<file path="src/rtl/sev_seg_pkg.sv">
// Shared types and helpers for the scanned 7-segment display driver.
package sev_seg_pkg;

    localparam int N_DIGITS_DEFAULT = 4;

    typedef logic [3:0] nibble_t;

    typedef enum logic {
        IDLE,
        PENDING
    } load_state_t;

    // Active-low anode pattern with only the bit at 'index' pulled low.
    function automatic logic [31:0] onehot_n(input int unsigned index);
        return ~(32'd1 << index);
    endfunction

endpackage

</file>
<file path="src/rtl/sev_seg_scan_mux_refresh_prescaler.sv">
// Free-running divider that flags the last cycle of every REFRESH_DIV-cycle slot.
module refresh_prescaler #(
    parameter int REFRESH_DIV = 50000
) (
    input  logic clk,
    input  logic reset,
    output logic slot_end
);

    localparam int CNT_W = $clog2(REFRESH_DIV);
    localparam logic [CNT_W-1:0] LAST = CNT_W'(REFRESH_DIV - 1);

    logic [CNT_W-1:0] r_count;

    always_ff @(posedge clk or posedge reset) begin
        if (reset) begin
            r_count <= '0;
        end else if (r_count == LAST) begin
            r_count <= '0;
        end else begin
            r_count <= r_count + CNT_W'(1);
        end
    end

    assign slot_end = (r_count == LAST);

endmodule

</file>
<file path="src/rtl/sev_seg_scan_mux.sv">
// Scan driver for a multi-digit common-anode display; new values land only on frame boundaries.
module sev_seg_scan_mux
    import sev_seg_pkg::*;
#(
    parameter int N_DIGITS    = N_DIGITS_DEFAULT,
    parameter int REFRESH_DIV = 50000
) (
    input  logic                    clk,
    input  logic                    reset,
    input  logic [4*N_DIGITS-1:0]   value_in,
    input  logic                    load,
    input  logic [N_DIGITS-1:0]     dp_in,
    input  logic                    blank_lz,
    output logic [3:0]              digit_nibble,
    output logic [N_DIGITS-1:0]     anode_n,
    output logic                    dp_n,
    output logic                    load_ack,
    output logic                    frame_tick
);

    localparam int IDX_W = (N_DIGITS > 1) ? $clog2(N_DIGITS) : 1;
    localparam logic [IDX_W-1:0] LAST_IDX = IDX_W'(N_DIGITS - 1);

    logic                   w_slot_end;
    logic                   w_frame_end;
    logic [IDX_W-1:0]       r_index;
    load_state_t            r_state;
    logic [4*N_DIGITS-1:0]  r_staging;
    logic [4*N_DIGITS-1:0]  r_display;
    logic                   r_load_ack;

    nibble_t                w_nibble;
    logic                   w_dp;
    logic                   w_lz_blank;
    logic [N_DIGITS-1:0]    w_anode;

    nibble_t                r_digit_nibble;
    logic [N_DIGITS-1:0]    r_anode_n;
    logic                   r_dp_n;
    logic                   r_frame_tick;

    refresh_prescaler #(
        .REFRESH_DIV (REFRESH_DIV)
    ) u_prescaler (
        .clk      (clk),
        .reset    (reset),
        .slot_end (w_slot_end)
    );

    assign w_frame_end = w_slot_end && (r_index == LAST_IDX);

    always_ff @(posedge clk or posedge reset) begin
        if (reset) begin
            r_index <= '0;
        end else if (w_slot_end) begin
            r_index <= (r_index == LAST_IDX) ? '0 : r_index + IDX_W'(1);
        end
    end

    // A load arriving on the frame boundary bypasses staging so it is never held a full extra frame.
    always_ff @(posedge clk or posedge reset) begin
        if (reset) begin
            r_state    <= IDLE;
            r_staging  <= '0;
            r_display  <= '0;
            r_load_ack <= 1'b0;
        end else begin
            r_load_ack <= 1'b0;
            if (load && w_frame_end) begin
                r_staging  <= value_in;
                r_display  <= value_in;
                r_load_ack <= 1'b1;
                r_state    <= IDLE;
            end else begin
                case (r_state)
                    IDLE: begin
                        if (load) begin
                            r_staging <= value_in;
                            r_state   <= PENDING;
                        end
                    end
                    PENDING: begin
                        if (w_frame_end) begin
                            r_display  <= r_staging;
                            r_load_ack <= 1'b1;
                            r_state    <= IDLE;
                        end else if (load) begin
                            r_staging <= value_in;
                        end
                    end
                    default: r_state <= IDLE;
                endcase
            end
        end
    end

    // A digit is blanked only when it and every more significant digit are zero.
    always_comb begin
        w_nibble   = '0;
        w_dp       = 1'b0;
        w_lz_blank = blank_lz && (r_index != '0);
        for (int i = 0; i < N_DIGITS; i++) begin
            if (IDX_W'(i) == r_index) begin
                w_nibble = r_display[4*i +: 4];
                w_dp     = dp_in[i];
            end
            if ((i >= int'(r_index)) && (r_display[4*i +: 4] != 4'h0)) begin
                w_lz_blank = 1'b0;
            end
        end
    end

    assign w_anode = N_DIGITS'(onehot_n(32'(r_index)));

    always_ff @(posedge clk or posedge reset) begin
        if (reset) begin
            r_digit_nibble <= '0;
            r_anode_n      <= '1;
            r_dp_n         <= 1'b1;
            r_frame_tick   <= 1'b0;
        end else begin
            r_digit_nibble <= w_nibble;
            r_anode_n      <= w_lz_blank ? '1 : w_anode;
            r_dp_n         <= ~w_dp;
            r_frame_tick   <= w_frame_end;
        end
    end

    assign digit_nibble = r_digit_nibble;
    assign anode_n      = r_anode_n;
    assign dp_n         = r_dp_n;
    assign load_ack     = r_load_ack;
    assign frame_tick   = r_frame_tick;

endmodule

</file>
<file path="config.mk">
export PLATFORM = asap7
export DESIGN_NAME = sev_seg_scan_mux
export DESIGN_NICKNAME = d
export VERILOG_FILES = /design/src/rtl/sev_seg_pkg.sv /design/src/rtl/sev_seg_scan_mux_refresh_prescaler.sv /design/src/rtl/sev_seg_scan_mux.sv
export SDC_FILE = /design/constraint.sdc
export NUM_CORES = 1
export LEC_CHECK = 0
export ABC_AREA = 1
export BUFFER_PORTS_ARGS = -buffer_cell BUFx4_ASAP7_75t_R
export CORE_AREA = 0.8 0.8 12.9 16
export CORNER = TC
export DETAILED_ROUTE_END_ITERATION = 8
export DIE_AREA = 0 0 13.7 16.8
export PLACE_DENSITY = 0.54
export REMOVE_ABC_BUFFERS = 1
export SLEW_MARGIN = 15
export SYNTH_ARGS = -nofsm -noshare
export SYNTH_HDL_FRONTEND = slang
export SYNTH_SLANG_ARGS = --single-unit
</file>
<file path="constraint.sdc">
# times in ps, capacitances in fF
create_clock -name clk -period 320 [get_ports clk]
set_clock_uncertainty 20 [all_clocks]
set_input_delay 16 -clock clk [delete_from_list [all_inputs] [get_ports clk]]
set_output_delay 16 -clock clk [all_outputs]
set_load 2 [all_outputs]
</file>
== Word-level counts from Yosys, hierarchy flattened ==
Cells that the tools add are included.
W data, S select, Z words.
Storage, ports and cells
  input bits: 24
  register bits after elaboration: 62
  output and inout port bits: 11
  word-level logic and storage cells: 69
Cells by class
  equal/unequal tests: 6
  mux-type cells: 29
  $add $sub $neg: 2
  shift operators: 1
  reductions and logical operators: 15
  magnitude comparators: 3
  bitwise gates (word level): 3
Operator list (number)
  $mux W16: 7
  $pmux W16 S2: 1
  $mux W4: 5
  $add A16 B1 Y16 const B: 1
  $eq A16 B16 Y1 const B: 1
  $reduce_bool A4 Y1: 4
  $mux W1: 14
  $logic_and A1 B1 Y1: 6
  $reduce_bool A2 Y1: 3
  $eq A2 B2 Y1 const A: 2
  $ge A1 B2 Y1 const A: 2
  $not A4 Y4: 1
  $shl A1 B2 Y4 const A: 1
  $ne A3 B2 Y1 const B: 1
  $add A2 B1 Y2 const B: 1
  $eq A1 B2 Y1 const A: 1
  $eq A2 B2 Y1 const B: 1
  $ge A2 B2 Y1 const A: 1
  $logic_not A2 Y1: 1
  $mux W2: 1
  $not A1 Y1: 2
  $pmux W1 S2: 1
  $reduce_and A2 Y1: 1

== Longest topological paths before layout ==
Gate-level depths: netlist of the first run.
  word-level depth: 7
  depth in mapped cells: 8
  depth with buffers taken out: 8

== Hierarchy ==
From an unflattened synthesis of the first run, not the netlist that was laid out.
Unflattened totals
  cells, all modules: 353
  area, all modules: 51.774 µm²
By module, submodules not included
  sev_seg_scan_mux: cells an instance 242, area each 35.444 µm², seq. area each 17.438 µm², instances 1
  refresh_prescaler: cells an instance 111, area each 16.330 µm², seq. area each 6.065 µm², instances 1

== Worst setup path before layout of the first run ==
No wires, ideal clock.
  path kind: register -> register
  from: reg u_prescaler.r_count[8]
  to: reg u_prescaler.r_count[12]
  clock period less this slack: 280.1 ps
  data arrival time: 241.1 ps
  path slack: 39.9 ps
  required time: 281.0 ps
  setup time: 19.0 ps
  stages on the path, launching flop included: 6
  path buffers: 0
  path through: DFFASRHQNx1 NOR2x2 AND3x1 AND3x1 NAND2x1 XOR2x2
On the way
  longest elaborated chain between the ends: 2
  elaborated cells between the ends (all ways): 3
  classes of those cells: add/sub: 1; eq/ne: 1; mux: 1
RTL lines
  start, declared: line sev_seg_scan_mux_refresh_prescaler.sv:13  | logic [CNT_W-1:0] r_count;
  start signal, assigned: line sev_seg_scan_mux_refresh_prescaler.sv:21  | r_count <= r_count + CNT_W'(1);
  $add A16 B1 Y16 or $eq A16 B16 Y1 (tied branches): line sev_seg_scan_mux_refresh_prescaler.sv:21, sev_seg_scan_mux_refresh_prescaler.sv:18
  $mux W16 (*): line sev_seg_scan_mux_refresh_prescaler.sv:18  | end else if (r_count == LAST) begin
Mark *: on every way between the ends. The rest lies on a longest branch, timed or not.
A chain may end at the register's enable or synchronous reset.

== Worst setup path after layout of the first run ==
  from: reg u_prescaler.r_count[0]
  to: reg r_display[5]
On the way
  longest elaborated chain between the ends: 5
  elaborated cells between the ends (all ways): 7
  classes of those cells: eq/ne: 1; mux: 1; reduce/logical: 5
RTL lines
  $eq A16 B16 Y1 (*): line sev_seg_scan_mux_refresh_prescaler.sv:25  | assign slot_end = (r_count == LAST);
  $logic_and A1 B1 Y1 (*): line sev_seg_scan_mux.sv:50  | assign w_frame_end = w_slot_end && (r_index == LAST_IDX);
  $logic_and A1 B1 Y1: line sev_seg_scan_mux.sv:69  | if (load && w_frame_end) begin
  $reduce_bool A2 Y1 (no line)
  $reduce_and A2 Y1 (no line)
  end signal, assigned: line sev_seg_scan_mux.sv:71  | r_display <= value_in;
  end signal, assigned: line sev_seg_scan_mux.sv:84  | r_display <= r_staging;
  end, declared: line sev_seg_scan_mux.sv:29  | logic [4*N_DIGITS-1:0] r_display;
Marks and branches as above.

==> flow_summary.toml, run 1 <==
[detailed_routing]
route.detailed.drc = 0
drtAntennaViolNets = 0
wl_m2_um = 356
wl_per_cell_um = 1.46
firstDrtPassIters = 4
num_vias = 3413
drt_iter0_markers = 66
routed-wl-m3_um = 501
routed_via_density = 5.40
wl_m4_um = 35
routed_wl_um = 920

[clocking]
cts-buffers-inserted = 9
path_clk_slew_ps = 21
insertion_delay_ps = 62
cts_tree = "built"
clk_path_buf_depth = 2
cts_sinks = 62
cts_root_buf = "BUFx4"
cts_htree_levels = 3

[power_and_ir_drop]
power_leakage_nw = 50.6
finalPower_uw = 410
vdd_drop_max_uv = 1710
power_density_nw_per_um2 = 6060

[sta]
period_minus_slack_ps = 292
worstMarginPinSlew_ps = 143
hold_viol_final = 0
clock.fmax_ghz = 3.43
rsz0062_at_grt = "false"
slew_headroom = 0.553
holdWs_ps = 2.35
fin_setup_tns_ps = 0
finalMaxSlewViolations = 0
fin_crit_sh = 0.912
setup-violations-final = 0

[yosys]
netlist_top_cells_area = "DFFASRHQNx1, OAI21x1, INVx1"
syn-instance-count = 364
synth_cell_types = 35
ys_warn_count = 1
synth.most_common_cell = "INVx1"
synth.ff_latch_count = 62
synth_common_cells = "INVx1, DFFASRHQNx1, NAND2x1"
syn_area_um2 = 53.2
netlist.area_leader.share = 0.442
ys_async_sr_fraction = 1.00
synth_area_per_cell_um2 = 0.146
synth_top_flop_cell = "DFFASRHQNx1"
ys_seq_area_frac = 0.442
synth_area_leader_cell = "DFFASRHQNx1"

[cells_and_area]
antennaDiodeCount = 0
fill_cells = 938
syn_to_final_growth_pct = 27.1
fin_area_um2 = 67.6
nets = 539
finalNonFillerCells = 632
drive_gt1_frac = 0.325

[placed_design]
routabilityCongestion = 0.527
place_area_um2 = 62.2
port_buffers = 34
dp.cells = 569
dp_hpwl_um = 699

[setup_path]
critPathLaunch = "u_prescaler.r_count[0]"
cp-start-kind = "flip-flop"
cp-end-kind = "flip-flop"
path_class = "flip-flop to flip-flop"
worstPathArrival_ps = 315
r2r-end = "r_display[5]"
path_delay_family = "simple AND/OR/NAND/NOR gates"
cp_cell_sequence = "NOR2x2 > AND2x2 > NAND2x2 > NOR3x2 > BUFx3 > AOI21x1 > OAI21x1"
cp.depth = 7
r2r-start = "u_prescaler.r_count[0]"
slowest_stage = "DFFASRHQNx1"
reg2reg_depth = 7
worstPathMaxFanout = 14
worst-path-buf-inv = 1
crit_required_ps = 343
ff2ff_setup_slack_ps = 28
crit_end = "r_display[5]"
critical_path.max_stage_delay_ps = 76

[die]
fp.dieW_um = 13.7
num_io_pins = 35
core_area_um2 = 182
start_util = 0.292
die-area_um2 = 230
fp-row-count = 56
die_h_um = 16.8

[global_route]
grt_pass1_vias = 3384
grt_pass1_wl_um = 1550
grt_max_degree = 33
grtUsageTotal = 0.0533
gr-total-overflow = 0

[run]
maxCapViolCount = 0

[hold_path]
whs_path_depth = 4
hold_class = "input pin to flip-flop"

[status]
status = "finished clean"
-- tightest hold or removal path, cell delays in order --
cell and delay (ps):
BUFx4 22, AND3x1 18, AND4x1 17, OR3x1 26
-- metal layers --
layer | track usage | share of wire | vias up
M1 | - | - | 1364
M2 | 0.109 | 0.39 | 1926
M3 | 0.115 | 0.54 | 88
M4 | 0.0140 | 0.038 | 35
M5 | 0.0208 | 0.028 | 0
M6 | 0 | 0 | 0
M7 | 0 | 0 | -
-- area by class of cell --
cell class,instances,area [µm²],area share
Timing Repair Buffer,94,8.15,0.121
Multi-Input combinational cell,202,24.1,0.357
Inverter,84,3.83,0.0567
Tap cell,112,3.27,0.0483
Clock inverter,1,0.0875,0.00129
Sequential cell,62,23.5,0.348
Tie cell,62,2.71,0.0401
Clock buffer,15,1.92,0.0285
-- power by group --
part / internal [mW] / switching, mW / total [mW] / leakage (nW)
logic: 0.0254 / 0.0310 / 0.0564 / 38.1
clock network: 0.112 / 0.0838 / 0.196 / 2.58
registers: 0.156 / 0.00161 / 0.158 / 9.96
total: 0.294 / 0.116 / 0.410 / 50.6
-- worst min-delay path by stage --
stage	slack, ps	start	end
6_report	2	blank_lz	anode_n[3]
5_1_grt	0.5	blank_lz	anode_n[3]
4_1_cts	2	blank_lz	anode_n[1]
3_5_place_dp	32	dp_in[3]	dp_n
3_3_place_gp	32	dp_in[3]	dp_n
2_1_floorplan	4	load	r_display[0]
-- placed cells by master, fill, tap and decap left out, types with 16 or more instances in the layout --
| cell type | instances |
|---|---|
| NOR2x1 | 16 |
| NAND2x1 | 38 |
| BUFx2 | 48 |
| BUFx4 | 43 |
| INVx1 | 77 |
| OA21x2 | 16 |
| DFFASRHQNx1 | 62 |
| OAI21x1 | 37 |
| TIEHIx1 | 62 |
| AOI21x1 | 23 |
-- per-stage QoR --
stage	setup slack, ps	util
after floorplan	-19.0	-
after global placement	31.5	0.341
after detailed placement	28.4	0.341
after CTS	29.4	0.371
after global routing	17.0	0.371
final	28.3	0.371
-- logic make-up after synthesis --
group / count (synthesis) / share of synthesized area
AO/OA/AOI/OAI: 88 / 0.190
XOR/XNOR: 8 / 0.0241
buffers and inverters: 99 / 0.104
flip-flops: 62 / 0.442
other: 1 / 0.000822
AND/OR/NAND/NOR: 106 / 0.239
-- flip-flops by register name (all words and copies together), names as in the netlist --
register             flops
dp_n                     1
r_index                  2
r_staging               16
r_state                  1
digit_nibble             4
u_prescaler.r_count     16
anode_n                  4
frame_tick               1
load_ack                 1
r_display               16
-- repair_timing --
| action | CTS | global route |
|---|---|---|
| setup buffers | 0 | 0 |
| hold buffers | 46 | 1 |
| hold endpoints to repair | 57 | 1 |
| gates resized for setup | 0 | 0 |
(Power assumes the default switching activity.)
==> run 2, diff against run 1 <==
--- a/config.mk
+++ b/config.mk
@@ -7,10 +7,10 @@
 export LEC_CHECK = 0
 export ABC_AREA = 1
 export BUFFER_PORTS_ARGS = -buffer_cell BUFx4_ASAP7_75t_R
-export CORE_AREA = 0.8 0.8 12.9 16
+export CORE_AREA = 1 1 13.1 16.2
 export CORNER = TC
 export DETAILED_ROUTE_END_ITERATION = 8
-export DIE_AREA = 0 0 13.7 16.8
+export DIE_AREA = 0 0 14.1 17.2
 export PLACE_DENSITY = 0.54
 export REMOVE_ABC_BUFFERS = 1
 export SLEW_MARGIN = 15
==> run 2 against run 1 <==
Sequential share of layout area is 0.29 points higher. Die area rose by 5.4%. Critical path depth shrank 1. Critical endpoint is now r_display[12]. Core utilization decreased by 0.30 points. Highest routed layer unchanged. Critical path type unchanged.
==> flow_summary.toml, run 2 (synthesis results as in run 1) <==
[setup_path]
path_class = "flip-flop to flip-flop"
cp-end-kind = "flip-flop"
path_delay_family = "flip-flops"
cp-start-kind = "flip-flop"
worstPathMaxFanout = 22
critPathLaunch = "r_index[0]"
worst-path-buf-inv = 2
r2r-start = "r_index[0]"
cp_cell_sequence = "NOR2x2 > INVx3 > NOR3x2 > BUFx6f > AOI21x1 > OAI21x1"
critical_path.max_stage_delay_ps = 89
worstPathArrival_ps = 310
slowest_stage = "DFFASRHQNx1"
crit_required_ps = 344

[clocking]
path_clk_slew_ps = 20
cts_sinks = 62
insertion_delay_ps = 62
cts-resized-gates = 0
cts-buffers-inserted = 9
cts_root_buf = "BUFx4"
cts_htree_levels = 3
cts_tree = "built"
clk_path_buf_depth = 2

[power_and_ir_drop]
power_density_nw_per_um2 = 5830
p_sw_uw = 114
p_clk_frac = 0.453
sw_frac_of_total = 0.292
power_leakage_nw = 49.7
p_comb_frac = 0.144
pwr-share-seq = 0.404
vdd_drop_max_uv = 1550
p_int_uw = 277

[cells_and_area]
final_util = 0.368
top_regs = "r_display (16), r_staging (16), u_prescaler.r_count (16)"
syn_to_final_growth_pct = 26.1
finalNonFillerCells = 628
most-common-layout-cells = "INVx1, DFFASRHQNx1, TIEHIx1"
nets = 535
drive_gt1_frac = 0.320
antennaDiodeCount = 0
fin_area_um2 = 67.1
mostFrequentLayoutCell = "INVx1"

[die]
num_io_pins = 35
die-area_um2 = 243
core_area_um2 = 182
die_h_um = 17.2
fp-row-count = 56
fp.dieW_um = 14.1
start_util = 0.292

[sta]
hold_viol_final = 0
setup-violations-final = 0
worstMarginPinSlew_ps = 154
period_minus_slack_ps = 287
slew_headroom = 0.518
finalMaxSlewViolations = 0
holdWs_ps = 2.31
rsz0062_at_grt = "false"
clock.fmax_ghz = 3.49
fin_crit_sh = 0.896
fin_setup_tns_ps = 0

[detailed_routing]
drtAntennaViolNets = 0
num_vias = 3318
top_layer = "M5"
wl_m4_um = 46
drt_iter0_markers = 84
wl_m2_um = 329
routed_wl_um = 898
firstDrtPassIters = 4
routed_via_density = 5.28
wl_per_cell_um = 1.43
route.detailed.drc = 0
routed-wl-m3_um = 501

[placed_design]
place_area_um2 = 61.9
dp_hpwl_um = 694
routabilityCongestion = 0.509
port_buffers = 34
dp.cells = 566

[run]
maxCapViolCount = 0

[global_route]
grt_pass1_vias = 3311
grtUsageTotal = 0.0500
gr-total-overflow = 0
grt_pass1_wl_um = 1550
grt_max_degree = 33

[hold_path]
hold_class = "input pin to async pin"

[status]
status = "finished clean"
## run 2: cell count changes in the layout (fill, tap and decap cells not counted)
cell   delta
INVx4     -1
INVx3     +2
BUFx8     -2
BUFx3     -3
## run 2: power by group through the flow
stage	Combinational [mW]	Clock (mW)	Sequential, mW
2_1_floorplan	0.0302	0	0.162
3_3_place_gp	0.0461	0	0.162
3_5_place_dp	0.0464	0	0.162
4_1_cts	0.0563	0.181	0.158
5_1_grt	0.0600	0.189	0.158
6_report	0.0562	0.177	0.158
## run 2: final timing paths
| kind | end | slack (ps) | depth (start not counted) |
|---|---|---|---|
| max | r_display[12] | 33 | 6 |
| min | u_prescaler.r_count[3] | 2 | 4 |
| max reg2reg | r_display[12] | 33 | 6 |
| min reg2reg | u_prescaler.r_count[0] | 40 | 0 |
| max in group asynchronous | r_state | 166 | 5 |
| min in group clk | anode_n[2] | 3 | 5 |
## run 2: cell type report
class	count	area, µm²
Sequential cell	62	23.5
Fill cell	910	115
Clock inverter	2	0.146
Multi-Input combinational cell	202	24.1
Tap cell	112	3.27
Tie cell	62	2.71
Timing Repair Buffer	90	7.81
Clock buffer	14	1.65
Inverter	84	3.83
## run 2: metal layers
layer  global-route usage  up-vias
M1                      -     1358
M2                  0.104     1843
M3                  0.108       89
M4                 0.0156       28
M5                 0.0149        0
M6                      0        0
M7                      0        -
## run 2: what timing repair did
| action | in CTS | in global routing |
|---|---|---|
| hold buffers | 45 | 1 |
| endpoints found under the hold margin | 58 | 1 |
| setup buffers | 0 | 0 |
## run 2: through the flow
step	setup WS (ps)	power, mW
after floorplan	-19.0	0.193
after CTS	34.6	0.395
after global routing	23.3	0.407
final	33.2	0.391
after detailed placement	33.9	0.209
after global placement	35.3	0.208
## run 2: worst register-to-register path, stage by stage (launching register included)
cell         delay, ps
DFFASRHQNx1         89
NOR2x2              40
INVx3               19
NOR3x2              18
BUFx6f              37
AOI21x1             31
OAI21x1             16
==> run 3, diff against run 2 <==
--- a/config.mk
+++ b/config.mk
@@ -7,12 +7,11 @@
 export LEC_CHECK = 0
 export ABC_AREA = 1
 export BUFFER_PORTS_ARGS = -buffer_cell BUFx4_ASAP7_75t_R
-export CORE_AREA = 1 1 13.1 16.2
+export CORE_AREA = 1 1 11.5 14.2
 export CORNER = TC
 export DETAILED_ROUTE_END_ITERATION = 8
-export DIE_AREA = 0 0 14.1 17.2
-export PLACE_DENSITY = 0.54
-export REMOVE_ABC_BUFFERS = 1
+export DIE_AREA = 0 0 12.5 15.2
+export PLACE_DENSITY = 0.65
 export SLEW_MARGIN = 15
 export SYNTH_ARGS = -nofsm -noshare
 export SYNTH_HDL_FRONTEND = slang
==> run 3 against run 2 <==
Wire length decreased by 2.3%. Sequential share of layout area decreased by 0.30 points. Cell area increased by 0.87%. Worst hold slack got worse by 1.1 ps. Largest cell class unchanged.
==> flow_summary.toml, run 3 (synthesis results as in run 1) <==
[status]
status = "finished clean"

[setup_path]
worstPathArrival_ps = 313
worstPathMaxFanout = 23
r2r-end = "r_display[6]"
crit_required_ps = 343
cp-end-kind = "flip-flop"
critPathLaunch = "u_prescaler.r_count[0]"
reg2reg_depth = 7
ff2ff_setup_slack_ps = 31
path_class = "flip-flop to flip-flop"
r2r-start = "u_prescaler.r_count[0]"
crit_end = "r_display[6]"
cp-start-kind = "flip-flop"

[clocking]
post-cts-setup-buffers = 0
clk_path_buf_depth = 2
cts-buffers-inserted = 9
insertion_delay_ps = 62
cts_root_buf = "BUFx4"
cts.hold.buffers_added = 53
cts_tree = "built"
cts-resized-gates = 0
path_clk_slew_ps = 20
cts_htree_levels = 3
cts_sinks = 62

[hold_path]
hold_class = "input pin to async pin"

[sta]
rsz0062_at_grt = "false"
hold_viol_final = 0
period_minus_slack_ps = 289
worstMarginPinSlew_ps = 142
slew_headroom = 0.556
finalMaxSlewViolations = 0
fin_setup_tns_ps = 0
fin_crit_sh = 0.904
setup-violations-final = 0
clock.fmax_ghz = 3.46

[die]
fp.dieW_um = 12.5
die-area_um2 = 190
fp-row-count = 48
num_io_pins = 35
core_area_um2 = 135
start_util = 0.394
die_h_um = 15.2

[global_route]
grt_pass1_vias = 3308
grt_max_degree = 31
gr-total-overflow = 0
grtUsageTotal = 0.0631
grt_pass1_wl_um = 1520

[placed_design]
routabilityCongestion = 0.515
place_area_um2 = 61.6
dp_hpwl_um = 662
port_buffers = 34

[cells_and_area]
fill_cells = 721
seq_area_um2 = 23.5
mostFrequentLayoutCell = "INVx1"
most-common-layout-cells = "INVx1, DFFASRHQNx1, TIEHIx1"
antennaDiodeCount = 0
multi_input_area_um2 = 24.1
drive_gt1_frac = 0.333
syn_to_final_growth_pct = 27.2
fin_area_um2 = 67.6
top_regs = "r_display (16), r_staging (16), u_prescaler.r_count (16)"
nets = 545

[detailed_routing]
routed_via_density = 5.48
num_vias = 3409
firstDrtPassIters = 3
routed_wl_um = 877
drtAntennaViolNets = 0
route.detailed.drc = 0
drt_iter0_markers = 87
wl_per_cell_um = 1.41

[run]
maxCapViolCount = 0

[power_and_ir_drop]
vdd_drop_max_uv = 2320
power_density_nw_per_um2 = 6120
power_leakage_nw = 51.1
-- run 3: cell count changes in the layout (fill, tap and decap cells not counted) --
cell,before,now
BUFx10,2,1
INVx4,1,2
BUFx3,8,10
INVx3,4,2
BUFx8,1,5
BUFx2,48,54
-- run 3: how the worst min path moves through the flow --
stage | to | slack [ps] | cells after the start
after floorplan | dp_n | 6 | 2
after global placement | dp_n | 30 | 3
after detailed placement | dp_n | 31 | 3
after CTS | dp_n | 1 | 5
after global routing | anode_n[3] | 0.2 | 4
final | u_prescaler.r_count[2] | 1 | 4
-- run 3: metal layers --
| layer | GRT usage | routed length [µm] |
|---|---|---|
| M2 | 0.129 | 320 |
| M6 | 0 | 0 |
| M4 | 0.0264 | 50 |
| M7 | 0 | 0 |
| M3 | 0.133 | 480 |
| M5 | 0.0191 | 26 |
-- run 3: final cells by class --
cell class / count / area share
Multi-Input combinational cell: 202 / 0.357
Tap cell: 96 / 0.0414
Tie cell: 62 / 0.0401
Clock inverter: 1 / 0.00129
Timing Repair Buffer: 100 / 0.127
Clock buffer: 15 / 0.0295
Sequential cell: 62 / 0.347
Inverter: 84 / 0.0567
-- run 3: worst max-delay path, stage by stage (launching register included) --
cell and delay [ps]:
DFFASRHQNx1 76, NOR2x2 25, AND2x2 30, NAND2x2 14
NOR3x2 16, BUFx6f 33, AOI21x1 21, OAI21x1 17
-- run 3: where the power goes --
| group | internal (mW) | switching [mW] | leakage, nW |
|---|---|---|---|
| registers | 0.156 | 0.00158 | 9.96 |
| logic | 0.0271 | 0.0313 | 38.5 |
| clock network | 0.117 | 0.0809 | 2.68 |
-- run 3: through the flow --
step	hold slack (ps)	utilization	worst slack (ps)	power, mW	std cells
6_report	1.21	0.501	30.7	0.414	622
5_1_grt	0.200	0.501	26.4	0.429	622
4_1_cts	1.30	0.500	33.4	0.417	621
3_5_place_dp	31.0	0.456	36.7	0.208	552
3_3_place_gp	30.2	0.456	37.9	0.208	552
2_1_floorplan	6.09	-	39.5	0.197	425
